--- src/rtl/ncl_sandbox_pkg.sv ---
// Shared constants and parameter sanity checks for the fork/join pipeline.
// Latency: n/a (package only).
// Backpressure: n/a (package only).
package ncl_sandbox_pkg;

  // Join function selectors
  localparam int JOIN_CONCAT = 0;
  localparam int JOIN_XOR    = 1;

  // Legal parameter space for fork_join_pipe
  function automatic bit params_ok(input int width, input int branches,
                                   input int depth, input int mode);
    return (width >= 1) && (branches >= 2) && (branches <= 8) &&
           (depth >= 1) && ((mode == JOIN_CONCAT) || (mode == JOIN_XOR));
  endfunction

endpackage

--- src/rtl/pipe_stage.sv ---
// One valid/data pipeline register with combinational upstream ready.
// Latency: 1 cycle from up_vld to dn_vld.
// Backpressure: up_rdy = empty or being drained this cycle, so a full chain streams 1/cycle.
module pipe_stage #(
  parameter int WIDTH = 8
) (
  input  logic             clk,
  input  logic             init,
  input  logic             up_vld,
  input  logic [WIDTH-1:0] up_dat,
  output logic             up_rdy,
  output logic             dn_vld,
  output logic [WIDTH-1:0] dn_dat,
  input  logic             dn_rdy
);

  logic             vld_q, vld_d;
  logic [WIDTH-1:0] dat_q, dat_d;

  assign up_rdy = !vld_q || dn_rdy;
  assign dn_vld = vld_q;
  assign dn_dat = dat_q;

  // Load when there is room (empty or content leaving); otherwise hold
  always_comb begin
    vld_d = vld_q;
    dat_d = dat_q;
    if (up_rdy) begin
      vld_d = up_vld;
      if (up_vld) begin
        dat_d = up_dat;
      end
    end
  end

  // State register, cleared asynchronously by init
  always_ff @(posedge clk or posedge init) begin
    if (init) begin
      vld_q <= 1'b0;
      dat_q <= '0;
    end else begin
      vld_q <= vld_d;
      dat_q <= dat_d;
    end
  end

endmodule

--- src/rtl/fork_join_pipe.sv ---
// Fork one token into BRANCHES pipes of DEPTH stages (branch i xors in i), join them into one output token.
// Latency: DEPTH+1 cycles from the accept cycle to out_valid, 1 token/cycle sustained.
// Backpressure: in_ready only when every branch head can load; a held branch or out_ready=0 stalls the fork.
module fork_join_pipe
  import ncl_sandbox_pkg::*;
#(
  parameter int WIDTH    = 8,
  parameter int BRANCHES = 2,
  parameter int DEPTH    = 3,
  parameter int MODE     = 0
) (
  input  logic                      clk,
  input  logic                      init,
  input  logic                      in_valid,
  input  logic [WIDTH-1:0]          in_data,
  output logic                      in_ready,
  input  logic [BRANCHES-1:0]       branch_hold,
  output logic                      out_valid,
  output logic [WIDTH*BRANCHES-1:0] out_data,
  input  logic                      out_ready
);

  if (!params_ok(WIDTH, BRANCHES, DEPTH, MODE)) begin : g_param_check
    $error("fork_join_pipe: parameter out of range");
  end

  logic [BRANCHES-1:0]       st0_rdy;
  logic [BRANCHES-1:0]       last_vld;
  logic [BRANCHES-1:0]       present;
  logic [WIDTH*BRANCHES-1:0] last_dat;
  logic [WIDTH*BRANCHES-1:0] joined;
  logic                      accept;
  logic                      join_fire;

  logic                      out_vld_q, out_vld_d;
  logic [WIDTH*BRANCHES-1:0] out_dat_q, out_dat_d;

  // Fork is all-or-nothing: every branch head must be able to load
  assign in_ready  = (&st0_rdy) && !init;
  assign accept    = in_valid && in_ready;

  // A held branch keeps its tail token out of the join
  assign present   = last_vld & ~branch_hold;
  assign join_fire = (&present) && (!out_vld_q || out_ready);

  for (genvar i = 0; i < BRANCHES; i++) begin : g_br
    localparam logic [WIDTH-1:0] XK = WIDTH'(i);

    for (genvar j = 0; j < DEPTH; j++) begin : g_st
      logic             up_vld, up_rdy, dn_vld, dn_rdy;
      logic [WIDTH-1:0] up_dat, dn_dat;

      if (j == 0) begin : g_head
        assign up_vld = accept;
        assign up_dat = in_data ^ XK;
      end else begin : g_link
        assign up_vld = g_st[j-1].dn_vld;
        assign up_dat = g_st[j-1].dn_dat;
      end

      // The tail only pops when the whole join fires, so branches stay in lockstep
      if (j == DEPTH - 1) begin : g_tail
        assign dn_rdy = join_fire;
      end else begin : g_mid
        assign dn_rdy = g_st[j+1].up_rdy;
      end

      pipe_stage #(.WIDTH(WIDTH)) u_stage (
        .clk    (clk),
        .init   (init),
        .up_vld (up_vld),
        .up_dat (up_dat),
        .up_rdy (up_rdy),
        .dn_vld (dn_vld),
        .dn_dat (dn_dat),
        .dn_rdy (dn_rdy)
      );
    end

    assign st0_rdy[i]                 = g_st[0].up_rdy;
    assign last_vld[i]                = g_st[DEPTH-1].dn_vld;
    assign last_dat[i*WIDTH +: WIDTH] = g_st[DEPTH-1].dn_dat;
  end

  // Join function: concatenation keeps branch 0 in the LSBs, xor folds into the low word
  always_comb begin
    joined = '0;
    if (MODE == JOIN_XOR) begin
      for (int b = 0; b < BRANCHES; b++) begin
        joined[WIDTH-1:0] = joined[WIDTH-1:0] ^ last_dat[b*WIDTH +: WIDTH];
      end
    end else begin
      joined = last_dat;
    end
  end

  // Output register: load on join, empty on consume, otherwise hold
  always_comb begin
    out_vld_d = out_vld_q;
    out_dat_d = out_dat_q;
    if (join_fire) begin
      out_vld_d = 1'b1;
      out_dat_d = joined;
    end else if (out_ready) begin
      out_vld_d = 1'b0;
    end
  end

  // Output state, cleared asynchronously by init
  always_ff @(posedge clk or posedge init) begin
    if (init) begin
      out_vld_q <= 1'b0;
      out_dat_q <= '0;
    end else begin
      out_vld_q <= out_vld_d;
      out_dat_q <= out_dat_d;
    end
  end

  assign out_valid = out_vld_q;
  assign out_data  = out_dat_q;

endmodule

--- config.mk ---
export PLATFORM = asap7
export DESIGN_NAME = fork_join_pipe
export DESIGN_NICKNAME = d
export VERILOG_FILES = /design/src/rtl/ncl_sandbox_pkg.sv /design/src/rtl/pipe_stage.sv /design/src/rtl/fork_join_pipe.sv
export SDC_FILE = /design/constraint.sdc
export NUM_CORES = 1
export LEC_CHECK = 0
export BUFFER_PORTS_ARGS = -buffer_cell BUFx2_ASAP7_75t_R
export CORE_MARGIN = 1
export CORE_UTILIZATION = 55
export CORNER = WC
export DETAILED_ROUTE_END_ITERATION = 10
export GPL_TIMING_DRIVEN = 1
export PLACE_DENSITY = 0.83
export SYNTH_ARGS = -nofsm -noshare
export SYNTH_HDL_FRONTEND = slang
export SYNTH_HIERARCHICAL = 1
export SYNTH_MINIMUM_KEEP_SIZE = 0
export SYNTH_SLANG_ARGS = --single-unit
--- constraint.sdc ---
# times in ps, capacitances in fF
create_clock -name clk -period 1520 [get_ports clk]
set_clock_uncertainty 10 [all_clocks]
set_input_delay 228 -clock clk [delete_from_list [all_inputs] [get_ports clk]]
set_output_delay 228 -clock clk [all_outputs]
set_load 5 [all_outputs]
* Yosys cells after proc, flatten, opt, wreduce, memory -nomap -nowiden
Index checks and enable logic that the tools add are counted.
** Operators by class
- Muxes and demuxes :: 2
- Bitwise gates (word level) :: 3
- Reduce and logical (&&, ||, !) cells :: 27
** Operators with widths (count)
- 2-bit AND reduction :: 8
- 1-bit logical NOT :: 8
- 1-bit logical OR :: 7
- 1-bit logical AND :: 3
- 2-bit bitwise AND :: 1
- 1-bit two-way mux :: 2
- 2-bit inverter :: 1
- 2-bit nonzero test :: 1
- 1-bit inverter :: 1
** Storage, ports and cells
- Bits in registers :: 71
- Bits of input ports :: 14
- Output and inout bits :: 18
- Word-level logic and storage cells :: 46

* Logic depth before layout (Yosys ltp)
Gate-level depths: netlist (run 1).
- Depth after elaboration :: 11
- Depth in mapped cells :: 18
- Depth with buffers taken out :: 12

* Hierarchy
Netlist (run 1), hierarchy kept.
** Modules (own cells, without submodules)
- pipe_stage :: instances 6, cells each 42, area an instance 5.992 µm², seq. area each 3.412 µm²
- fork_join_pipe :: instances 1, cells each 81, area an instance 11.868 µm², seq. area each 6.444 µm²

* Least setup slack after synthesis (run 1)
Ideal clock, no wire load.
- Path type :: input to register
- Start point :: in out_ready
- End point :: reg g_br[0].g_st[0].u_stage.dat_q[4]
- Library setup time :: 34.0 ps
- Arrival :: 869.0 ps
- Setup slack :: 607.0 ps
- Stages on the path :: 17
- Buffers on the path :: 6
- Cell sequence :: NOR2x1 -> OR5x1 -> BUFx6f -> INVx5 -> BUFx6f -> OR2x4 -> BUFx2 -> OR2x4 -> BUFx2 -> OR2x4 -> BUFx2 -> AND3x1 -> AND2x2 -> OAI21x1 -> BUFx6f -> NAND2x1 -> OA21x2
** On the way
- Word-level cells in the longest chain between the ends :: 9
** Ends and longest elaborated chain
- start, declared :: line fork_join_pipe.sv:20 : input logic out_ready
- 1-bit logical OR :: line fork_join_pipe.sv:44 : assign join_fire = (&present) && (!out_vld_q || out_ready);
- 1-bit logical AND :: line fork_join_pipe.sv:44
- named net g_br[0].g_st[2].dn_rdy :: line fork_join_pipe.sv:50 : logic up_vld, up_rdy, dn_vld, dn_rdy;
- 1-bit logical OR :: line pipe_stage.sv:20 : assign up_rdy = !vld_q || dn_rdy;
- named net g_br[1].g_st[1].dn_rdy :: line fork_join_pipe.sv:50
- 1-bit logical OR :: line pipe_stage.sv:20
- named net g_br[1].g_st[0].dn_rdy :: line fork_join_pipe.sv:50
- 1-bit logical OR :: line pipe_stage.sv:20
- named net g_br[1].g_st[0].up_rdy :: line fork_join_pipe.sv:50
- 2-bit AND reduction :: line fork_join_pipe.sv:39 : assign in_ready = (&st0_rdy) && !init;
- 1-bit logical AND :: line fork_join_pipe.sv:39
- named net in_ready :: line fork_join_pipe.sv:16 : output logic in_ready,
- 1-bit logical AND :: line fork_join_pipe.sv:40 : assign accept = in_valid && in_ready;
- named net accept :: line fork_join_pipe.sv:32 : logic accept;
- 2-bit AND reduction (no source line)
- end signal, assigned :: line pipe_stage.sv:43 : dat_q <= dat_d;
- end, declared :: line pipe_stage.sv:18 : logic [WIDTH-1:0] dat_q, dat_d;
The timed path passes the listed nets, and every way through them passes these cells.
A chain may end at the register's enable or synchronous reset.

* Worst setup path after layout (run 1)
- Start point :: in out_ready
- End point :: out in_ready
** On the way
- Word-level cells in the longest chain between the ends :: 7
** Ends and longest elaborated chain (line)
- 1-bit logical OR :: fork_join_pipe.sv:44
- 1-bit logical AND :: fork_join_pipe.sv:44
- 1-bit logical OR :: pipe_stage.sv:20
- named net g_br[1].g_st[1].dn_rdy :: fork_join_pipe.sv:50
- 1-bit logical OR :: pipe_stage.sv:20
- named net g_br[1].g_st[0].dn_rdy :: fork_join_pipe.sv:50
- 1-bit logical OR :: pipe_stage.sv:20
- named net g_br[1].g_st[0].up_rdy :: fork_join_pipe.sv:50
- 2-bit AND reduction :: fork_join_pipe.sv:39
- 1-bit logical AND :: fork_join_pipe.sv:39
- end, declared :: fork_join_pipe.sv:16
The timed path passes the listed nets, and every way through them passes these cells.

==> reports/results.env, run 1 <==
TRITONCTS_NUM_SINKS=71
DIE_H_UM=11.3
GRT_SETUP_UNREPAIRED='false'
TIMING.MAX_SLEW.REL_SLACK_PCT=29.4
CORE_UM2=85.3
SLOWEST_STAGE_DELAY_ON_CRITICAL_PATH_PS=143
WL_PER_CELL_UM=1.25
SEQUENTIALPOWERSHARE_PCT=45.5
TIMING.CRITICAL_PATH.ARRIVAL_PS=699
WORSTHOLDSTART='out_valid$_DFFE_PP0P_'
CLKSLEWWORSTSETUPHOLDPATHS_PS=50
ROUTED_VIA_DENSITY=5.25
FP.DIEAREA_UM2=128
CRITICAL_PATH.SLOWEST_CELL='OR5x1'
GRT_USAGE_PCT=6.57
CP.REQUIRED_PS=1282
SYNTH_SEQUENTIAL_AREA_RATIO_PCT=56.3
FINAL_MIN_PERIOD_OVER_CLOCK_PERIOD_PCT=61.6
HOLD_END='out_valid$_DFFE_PP0P_'
MEASURED_SLEW_AT_THE_WORST_SLEW_CHECK_PIN_PS=226
DRT_WL_TOTAL_UM=620
REGTOREGENDPOINT='g_br[1].g_st[0].u_stage/dn_dat[5]$_DFFE_PP0P_'
SYN-INSTANCE-COUNT=333
NUM_ANTENNA_CELLS=0
R2R_CELLS=12
CLOCKPOWERSHARE_PCT=14.7
POST-ROUTE-DRC-COUNT=0
PWR_DENSITY_CELL_nW_PER_UM2=3400
ANTENNA_VIOLATING_NETS_POST_ROUTE=0
FINAL_NETS=438
MAXCLOCKFREQUENCY_MHz=1070
FINAL_WTD_CONGESTION=0.562
SWITCHING_POWER_mW=0.0626
FINALNONFILLERCELLS=496
TIMING_MAX_TRANSITION_VIOLATIONS_FINAL=0
GLOBAL_ROUTE.OVERFLOW_TOTAL=0
TRITONCTS='done'
CTS.ROOT.BUFFER_CELL='BUFx2'
LATER_PIN_CLOCK_LATENCY_IN_THE_SKEW_REPORT_PS=93
CTS_POST_SETUP_BUFFERS_INSERTED=0
CRITICAL_PATH_CLASS='primary input to output pin'
AREA.GROWTH.SYNTH_TO_FINAL_PCT=14.2
START_UTIL_PCT=56.1
H-TREE-DEPTH=3
FIRST_GLOBAL_VIAS=2481
DIE_W_UM=11.3
CTS-HOLD-FIX-BUFFERS=0
HPWLAFTERDP_UM=489
GRT_PASS1_WL_UM=1080
CTS_RESIZED=0
GRT_MAX_DEGREE=21
R2R_SLACK_PS=743
PLACEDCELLCOUNT=481
DETAIL_ROUTE.ITER0.VIOLATIONS=51
PORT-BUFFER-COUNT=31
CTS_INSERTED_BUFFERS=9
MIN_PATH_CELLS=1
LAYOUT-DRIVE-GT1-SHARE_PCT=31.3
CRITICAL_PATH.MAX_FANOUT=20
CRITICAL_PATH.TOP_DELAY_FAMILY='simple AND/OR/NAND/NOR gates'
REPORT.FINAL.HOLD_VIOL_COUNT=0
DRT-PASS1-ITER-COUNT=3
COMBINATIONALPOWERSHARE_PCT=39.8
P_LEAK_nW=481
CRIT_CHAIN='BUFx2 > NOR2x1 > OR5x1 > INVx5 > OR2x4 > OR2x4 > OR2x4 > AND3x1 > BUFx2'
CLOCK_PATH_BUFFERS=2
IO_PINS=32
FINAL.SETUP.TNS_PS=0
CRIT-REG2REG-LAUNCH='g_br[1].g_st[2].u_stage/dn_vld$_DFFE_PP0P_'
CRIT_TOP_CELL='OR2x4'
NUM_VIAS=2606
NETLIST_AREA_UM2=47.8
SYNTH_CELL_TYPES=17
WORSTPATHBUFFERINVERTERCOUNT=3
ROWS=34
IR_WORST_VDD_V=0.000979
POWER_SWITCHING_SHARE_PCT=33.7
FINALSETUPVIOLATIONS=0
SETUP.WORST_PATH.END_CLASS='output pin'
INTERNAL_PORTION_OF_TOTAL_POWER_mW=0.122
OUTCOME='finished clean'
FILLERS=447
SYNTH.AVG_CELL_AREA_UM2=0.144
SYNTH-SEQ-CELLS=71
SYNTH.YOSYS.WARNINGS=38
MAXCAPVIOLCOUNT=0
POST-ROUTE-WORST-SETUP-SLACK_PS=583
HOLDCRITPATHCLASS='register to register'
CRIT_PATH_LAUNCH_TYPE='primary input'
DETAILEDPLACE.WORSTSLACK_PS=579
FINAL_PERIOD_MINUS_WORST_SETUP_SLACK_PS=937
==> synth_stat cells (all sizes together) <==
cell       count  area [um^2]
OR2           22         2.27
INV           88         3.91
OAI21          7        0.816
OA21          64         6.53
TIEHI          7        0.306
NAND2         54         4.72
NOR2           1       0.0875
OR4            1        0.102
BUF           15         1.87
OR5            1        0.117
AND3           1       0.0875
AND2           1       0.0875
DFFASRHQN     71         26.9
==> final cells by class <==
class                      count  area (um^2)  area share [%]
multi-input combinational    152         14.8            27.2
clock buffer                  14         1.52            2.78
tap                           68         1.98            3.63
clock inverter                 1       0.0875           0.160
timing repair buffer          31         2.26            4.14
inverter                      88         3.91            7.16
tie                           71         3.11            5.69
sequential                    71         26.9            49.3
==> worst max path at each step <==
| stage | to | cells past startpoint | start | slack, ps |
|---|---|---|---|---|
| after floorplan | g_br[0].g_st[0].u_stage/dn_dat[4]$_DFFE_PP0P_ | 17 | out_ready | 607 |
| after global placement | in_ready | 9 | out_ready | 587 |
| after detailed placement | in_ready | 9 | out_ready | 579 |
| after CTS | in_ready | 9 | out_ready | 578 |
| after global routing | in_ready | 9 | out_ready | 559 |
| final | in_ready | 9 | out_ready | 583 |
==> cell usage in the layout (no fill, tap or decap) <==
cell / count
OR4x1: 1
INVx4: 1
BUFx2: 41
OR2x4: 12
OA21x2: 64
NOR2x1: 1
NAND2x1: 54
DFFASRHQNx1: 71
AND2x2: 1
TIEHIx1: 71
OR2x2: 10
OR5x1: 1
INVx5: 1
BUFx8: 1
BUFx10: 3
AND3x1: 1
INVx1: 87
OAI21x1: 7
==> sequential cells by signal, summed over array words and instances (netlist names) <==
signal	flops
g_br.g_st.u_stage/dn_dat	48
out_valid	1
out_data	16
g_br.g_st.u_stage/dn_vld	6
==> worst register-to-register path, stage by stage, from the launching register on <==
cell	delay, ps
DFFASRHQNx1	114
INVx1	22
INVx1	19
OR5x1	139
INVx5	61
OR2x4	59
OR2x4	40
OR2x4	38
AND3x1	43
AND2x2	48
OAI21x1	77
NAND2x1	44
OA21x2	38
==> routing by layer <==
metal	track usage (%)	wire length, um	vias up
M7	0	0	-
M6	0	0	0
M5	1.73	9	0
M4	3.21	69	10
M3	12.3	292	113
M2	15.4	249	1404
M1	-	-	1079
==> cell families (layout without fill, tap and decap cells) <==
| kind of cell | count (synthesis) | count (layout) | share of synthesized area [%] |
|---|---|---|---|
| AND/OR/NAND/NOR | 81 | 81 | 15.6 |
| other | 7 | 71 | 0.640 |
| flip-flops | 71 | 71 | 56.3 |
| AO/OA/AOI/OAI | 71 | 71 | 15.4 |
| buffers and inverters | 103 | 134 | 12.1 |
==> metrics by stage <==
step | utilization [%] | area (um^2) | hold WS, ps | power, mW
global placement | 62.2 | 53.0 | 78.7 | 0.159
floorplan | - | 50.6 | 76.9 | 0.154
CTS | 64.0 | 54.6 | 80.2 | 0.186
detailed placement | 62.2 | 53.0 | 81.5 | 0.160
finish | 64.0 | 54.6 | 80.3 | 0.185
global route | 64.0 | 54.6 | 84.4 | 0.193
==> power groups by stage <==
stage	Clock, mW	Sequential, mW	Combinational (mW)
final	0.0273	0.0844	0.0738
after global routing	0.0290	0.0856	0.0782
after CTS	0.0276	0.0845	0.0743
after detailed placement	0	0.0859	0.0740
after global placement	0	0.0854	0.0733
after floorplan	0	0.0845	0.0695
Power figures use the tool's default switching activity.
==> inputs of run 2 (changes only) <==
--- a/config.mk
+++ b/config.mk
@@ -7,11 +7,11 @@
 export LEC_CHECK = 0
 export BUFFER_PORTS_ARGS = -buffer_cell BUFx2_ASAP7_75t_R
 export CORE_MARGIN = 1
-export CORE_UTILIZATION = 55
+export CORE_UTILIZATION = 54
 export CORNER = WC
 export DETAILED_ROUTE_END_ITERATION = 10
 export GPL_TIMING_DRIVEN = 1
-export PLACE_DENSITY = 0.83
+export PLACE_DENSITY = 0.85
 export SYNTH_ARGS = -nofsm -noshare
 export SYNTH_HDL_FRONTEND = slang
 export SYNTH_HIERARCHICAL = 1
==> constraint.sdc (replaced) <==
# times in ps, capacitances in fF
create_clock -name clk -period 770 [get_ports clk]
set_clock_uncertainty 10 [all_clocks]
set_input_delay 115.5 -clock clk [delete_from_list [all_inputs] [get_ports clk]]
set_output_delay 115.5 -clock clk [all_outputs]
set_load 5 [all_outputs]
==> reports/results.env, run 2 (synthesis results as in run 1) <==
PWR_DENSITY_CELL_nW_PER_UM2=6660
GRT_SETUP_UNREPAIRED='false'
CRITICAL_PATH.SLOWEST_CELL='DFFASRHQNx1'
P_LEAK_nW=484
GRT_PASS1_WL_UM=1170
START_UTIL_PCT=55.8
FINAL_WTD_CONGESTION=0.510
TIMING.CRITICAL_PATH.ARRIVAL_PS=602
DETAIL_ROUTE.ITER0.VIOLATIONS=56
GRT_MAX_DEGREE=21
DIE_H_UM=11.4
HPWLAFTERDP_UM=524
CTS.ROOT.BUFFER_CELL='BUFx2'
SLOWEST_STAGE_DELAY_ON_CRITICAL_PATH_PS=114
WL_PER_CELL_UM=1.31
REPORT.FINAL.HOLD_VIOL_COUNT=0
FIN_HOLD_WS_PS=15.9
MEASURED_SLEW_AT_THE_WORST_SLEW_CHECK_PIN_PS=214
AREA.GROWTH.SYNTH_TO_FINAL_PCT=14.7
FIRST_GLOBAL_VIAS=2628
IR_WORST_VDD_V=0.00187
DRT_WL_TOTAL_UM=653
ROUTE.M4.WL_UM=67
MAXCAPVIOLCOUNT=0
CRIT_CHAIN='INVx1 > INVx1 > OR5x1 > INVx5 > OR2x4 > OR2x4 > OR2x4 > AND3x4 > BUFx2'
CTS_INSERTED_BUFFERS=9
H-TREE-DEPTH=3
PLACEDCELLCOUNT=483
CP.REQUIRED_PS=645
CORE_UM2=85.8
NUM_ANTENNA_CELLS=0
TIMING.MAX_SLEW.REL_SLACK_PCT=33.1
LARGEST_REGISTER_FF_COUNT=48
WIRELENGTH_M2_UM=244
FINALNONFILLERCELLS=498
GRT_USAGE_PCT=6.78
WORSTPATHBUFFERINVERTERCOUNT=4
CRIT_PATH_LAUNCH_TYPE='register'
FILLERS=468
CTS-HOLD-FIX-BUFFERS=0
TRITONCTS='done'
FINAL.SETUP.TNS_PS=0
ROUTED_VIA_DENSITY=5.27
NUM_VIAS=2624
MAXCLOCKFREQUENCY_MHz=1370
GLOBAL_ROUTE.OVERFLOW_TOTAL=0
OUTCOME='finished clean'
ANTENNA_VIOLATING_NETS_POST_ROUTE=0
FINAL_MIN_PERIOD_OVER_CLOCK_PERIOD_PCT=94.5
MOST_COMMON_LIBRARY_CELL_IN_THE_LAYOUT_IGNORING_FILL_AND_TAPS='INVx1'
CLOCK_PATH_BUFFERS=2
CTS_POST_SETUP_BUFFERS_INSERTED=0
LAYOUT-DRIVE-GT1-SHARE_PCT=31.9
LAYOUT_COMMON_CELLS='87 x INVx1, 71 x DFFASRHQNx1, 71 x TIEHIx1'
CLKSLEWWORSTSETUPHOLDPATHS_PS=50
DRT-PASS1-ITER-COUNT=3
POST-ROUTE-DRC-COUNT=0
FINAL_PERIOD_MINUS_WORST_SETUP_SLACK_PS=727
TRITONCTS_NUM_SINKS=71
TIMING_MAX_TRANSITION_VIOLATIONS_FINAL=0
CRITICAL_PATH.TOP_DELAY_FAMILY='simple AND/OR/NAND/NOR gates'
LATER_PIN_CLOCK_LATENCY_IN_THE_SKEW_REPORT_PS=94
FP.DIEAREA_UM2=130
HOLDCRITPATHCLASS='primary input to register'
IO_PINS=32
M3_ROUTED_WIRELENGTH_UM=331
CRIT_TOP_CELL='OR2x4'
SETUP.WORST_PATH.END_CLASS='output pin'
FINAL_NETS=440
FINALSETUPVIOLATIONS=0
CTS_RESIZED=0
PORT-BUFFER-COUNT=31
DIE_W_UM=11.4
ROWS=34
CRITICAL_PATH_CLASS='register to output pin'
CRITICAL_PATH.MAX_FANOUT=20
[run 2: worst paths after layout]
kind,start,endpoint,slack (ps),cells past startpoint
worst min-delay path,out_ready,out_valid$_DFFE_PP0P_,16,2
worst max-delay path,g_br[1].g_st[2].u_stage/dn_vld$_DFFE_PP0P_,in_ready,43,9
worst min register to register,out_valid$_DFFE_PP0P_,out_valid$_DFFE_PP0P_,78,1
worst max register to register,g_br[1].g_st[2].u_stage/dn_vld$_DFFE_PP0P_,g_br[1].g_st[0].u_stage/dn_dat[1]$_DFFE_PP0P_,84,12
min in group asynchronous,init,g_br[1].g_st[1].u_stage/dn_vld$_DFFE_PP0P_,42,2
max in group asynchronous,init,out_data[15]$_DFFE_PP0P_,618,3
[run 2: metal layers]
metal / up-vias / global-route usage, % / part of all wire, %
M3: 124 / 13.8 / 51
M1: 1083 / - / -
M4: 11 / 2.68 / 10
M7: - / 0 / 0
M2: 1406 / 15.0 / 37
M5: 0 / 1.71 / 1.4
M6: 0 / 0 / 0
[run 2: cell type report]
| class | count | area, um^2 | area share, % |
|---|---|---|---|
| clock inverters | 2 | 0.146 | 0.266 |
| repair buffers | 33 | 2.41 | 4.39 |
| flip-flops and latches | 71 | 26.9 | 49.1 |
| multi-input cells | 152 | 15.0 | 27.4 |
| well taps | 68 | 1.98 | 3.62 |
| tie cells | 71 | 3.11 | 5.66 |
| clock buffers | 13 | 1.39 | 2.53 |
| inverters | 88 | 3.91 | 7.12 |
[run 2: power breakdown]
group          internal (mW)  switching [mW]  total (mW)
Sequential             0.143          0.0230       0.166
Clock                 0.0245          0.0275      0.0521
Combinational         0.0723          0.0740       0.147
[run 2: per-stage QoR]
step	power (mW)	utilization, %	area [um^2]	setup slack, ps
2_1_floorplan	0.304	-	50.8	9.98
3_3_place_gp	0.313	62.2	53.3	84.8
3_5_place_dp	0.317	62.2	53.3	74.9
4_1_cts	0.367	64.0	54.9	39.5
5_1_grt	0.380	64.0	54.9	18.7
6_report	0.365	64.0	54.9	42.7
==> inputs of run 3 (changes only) <==
--- a/config.mk
+++ b/config.mk
@@ -7,11 +7,13 @@
 export LEC_CHECK = 0
 export BUFFER_PORTS_ARGS = -buffer_cell BUFx2_ASAP7_75t_R
 export CORE_MARGIN = 1
-export CORE_UTILIZATION = 54
+export CORE_UTILIZATION = 55
 export CORNER = WC
+export CTS_BUF_LIST = BUFx16f_ASAP7_75t_R
 export DETAILED_ROUTE_END_ITERATION = 10
 export GPL_TIMING_DRIVEN = 1
-export PLACE_DENSITY = 0.85
+export PLACE_DENSITY = 0.83
+export SLEW_MARGIN = 10
 export SYNTH_ARGS = -nofsm -noshare
 export SYNTH_HDL_FRONTEND = slang
 export SYNTH_HIERARCHICAL = 1
==> constraint.sdc (replaced) <==
# times in ps, capacitances in fF
create_clock -name clk -period 855 [get_ports clk]
set_clock_uncertainty 10 [all_clocks]
set_input_delay 128.25 -clock clk [delete_from_list [all_inputs] [get_ports clk]]
set_output_delay 128.25 -clock clk [all_outputs]
set_load 5 [all_outputs]
==> reports/results.env, run 3 (synthesis results as in run 1) <==
GRT_SETUP_UNREPAIRED='false'
CTS_INSERTED_BUFFERS=9
PWR_DENSITY_CELL_nW_PER_UM2=6590
ROUTE.M4.WL_UM=69
CRIT-REG2REG-LAUNCH='g_br[1].g_st[2].u_stage/dn_vld$_DFFE_PP0P_'
ROWS=34
NUM_VIAS=2665
FILLERS=444
ROUTED_VIA_DENSITY=5.35
POWER_SWITCHING_SHARE_PCT=31.7
DIE_W_UM=11.3
FP.DIEAREA_UM2=128
CRITICAL_PATH_CLASS='register to output pin'
REGTOREGENDPOINT='g_br[1].g_st[0].u_stage/dn_dat[2]$_DFFE_PP0P_'
CTS_RESIZED=0
START_UTIL_PCT=56.1
PORT-BUFFER-COUNT=31
FINALSETUPVIOLATIONS=0
POWER_mW=0.371
AREA.GROWTH.SYNTH_TO_FINAL_PCT=17.8
CORE_UM2=85.3
LAYOUT_COMMON_CELLS='89 x INVx1, 71 x DFFASRHQNx1, 71 x TIEHIx1'
INTERNAL_PORTION_OF_TOTAL_POWER_mW=0.253
MEASURED_SLEW_AT_THE_WORST_SLEW_CHECK_PIN_PS=229
ANTENNA_VIOLATING_NETS_POST_ROUTE=0
CP.REQUIRED_PS=717
GRT_USAGE_PCT=6.76
CLOCK_PATH_BUFFERS=2
DIE_H_UM=11.3
IO_PINS=32
CLKSLEWWORSTSETUPHOLDPATHS_PS=14
WORSTHOLDSTART='out_ready'
FIRST_GLOBAL_VIAS=2511
SEQUENTIALPOWERSHARE_PCT=40.8
GLOBAL_ROUTE.OVERFLOW_TOTAL=0
R2R_CELLS=12
TIMING.MAX_SLEW.REL_SLACK_PCT=28.4
LARGEST_REGISTER_FF_COUNT=48
WL_PER_CELL_UM=1.24
GRT_MAX_DEGREE=21
DRT_WL_TOTAL_UM=620
NUM_ANTENNA_CELLS=0
FINAL.SETUP.TNS_PS=0
OUTCOME='finished clean'
POST-ROUTE-DRC-COUNT=0
TRITONCTS_NUM_SINKS=71
R2R_SLACK_PS=152
TRITONCTS='done'
SWITCHING_POWER_mW=0.118
SETUP.WORST_PATH.END_CLASS='output pin'
MAXCAPVIOLCOUNT=0
GRT_PASS1_WL_UM=1100
REPORT.FINAL.HOLD_VIOL_COUNT=0
CTS.ROOT.BUFFER_CELL='BUFx16f'
TIMING_MAX_TRANSITION_VIOLATIONS_FINAL=0
FINAL_PERIOD_MINUS_WORST_SETUP_SLACK_PS=705
DETAIL_ROUTE.ITER0.VIOLATIONS=38
H-TREE-DEPTH=3
CTS-HOLD-FIX-BUFFERS=0
MOST_COMMON_LIBRARY_CELL_IN_THE_LAYOUT_IGNORING_FILL_AND_TAPS='INVx1'
FINAL_NETS=439
COMBINATIONALPOWERSHARE_PCT=35.2
HOLDCRITPATHCLASS='primary input to register'
LATER_PIN_CLOCK_LATENCY_IN_THE_SKEW_REPORT_PS=64
FINAL_MIN_PERIOD_OVER_CLOCK_PERIOD_PCT=82.5
CRITICAL_PATH.MAX_FANOUT=20
TIMING.CRITICAL_PATH.ARRIVAL_PS=567
DRT-PASS1-ITER-COUNT=3
P_LEAK_nW=524
MAXCLOCKFREQUENCY_MHz=1420
CLOCKPOWERSHARE_PCT=24.0
FINAL_WTD_CONGESTION=0.515
CRIT_PATH_LAUNCH_TYPE='register'
MIN_PATH_CELLS=2
M3_ROUTED_WIRELENGTH_UM=294
HOLD_END='out_valid$_DFFE_PP0P_'
CTS_POST_SETUP_BUFFERS_INSERTED=0
IR_WORST_VDD_V=0.00226
LAYOUT-DRIVE-GT1-SHARE_PCT=31.2
WIRELENGTH_M2_UM=241
HPWLAFTERDP_UM=474
-- run 3: metal layers --
layer  global-route usage [%]  part of all wire, %
M2                       15.5                   39
M3                       12.6                   47
M4                       2.86                   11
M5                       2.73                  2.3
M6                          0                    0
M7                          0                    0
-- run 3: metrics by stage --
step	utilization, %	area, um^2	hold WS, ps	setup slack [ps]	instances
after CTS	66.1	56.4	70.6	152	498
after floorplan	-	50.6	76.9	41.7	397
final	66.1	56.4	71.6	150	498
after global routing	66.1	56.4	70.8	135	498
after detailed placement	62.2	53.1	81.9	132	482
after global placement	62.2	53.1	79.5	142	482
-- run 3: area by class of cell --
| cell class | instances | area, um^2 | share of cell area, % |
|---|---|---|---|
| clock buffer | 9 | 2.89 | 5.12 |
| clock inverter | 7 | 0.394 | 0.699 |
| inverter | 88 | 3.91 | 6.93 |
| multi-input combinational | 152 | 14.8 | 26.3 |
| sequential | 71 | 26.9 | 47.8 |
| tap | 68 | 1.98 | 3.52 |
| tie | 71 | 3.11 | 5.51 |
| timing repair buffer | 32 | 2.33 | 4.14 |
-- run 3: power by group through the flow --
stage / Clock (mW) / Combinational, mW / Sequential [mW]
after floorplan: 0 / 0.123 / 0.150
after global placement: 0 / 0.129 / 0.152
after detailed placement: 0 / 0.131 / 0.153
after CTS: 0.0892 / 0.132 / 0.152
after global routing: 0.0922 / 0.139 / 0.154
final: 0.0889 / 0.131 / 0.151
-- run 3: how the worst max path moves through the flow --
| stage | start | endpoint | slack, ps | depth (start not counted) |
|---|---|---|---|---|
| 3_5_place_dp | out_ready | g_br[0].g_st[0].u_stage/dn_dat[1]$_DFFE_PP0P_ | 132 | 12 |
| 6_report | g_br[1].g_st[2].u_stage/dn_vld$_DFFE_PP0P_ | in_ready | 150 | 9 |
| 5_1_grt | g_br[1].g_st[2].u_stage/dn_vld$_DFFE_PP0P_ | g_br[1].g_st[0].u_stage/dn_dat[5]$_DFFE_PP0P_ | 135 | 12 |
| 2_1_floorplan | out_ready | g_br[0].g_st[0].u_stage/dn_dat[4]$_DFFE_PP0P_ | 42 | 17 |
| 4_1_cts | g_br[1].g_st[2].u_stage/dn_vld$_DFFE_PP0P_ | in_ready | 152 | 9 |
| 3_3_place_gp | out_ready | g_br[0].g_st[0].u_stage/dn_dat[4]$_DFFE_PP0P_ | 142 | 12 |
-- run 3: critical path, cell delays in order, from the launching register on --
cell and delay [ps]:
DFFASRHQNx1 104, INVx1 23, INVx1 18, OR5x1 92, INVx5 39, OR2x4 51, OR2x4 40, OR2x4 38
AND3x1 44, BUFx2 49
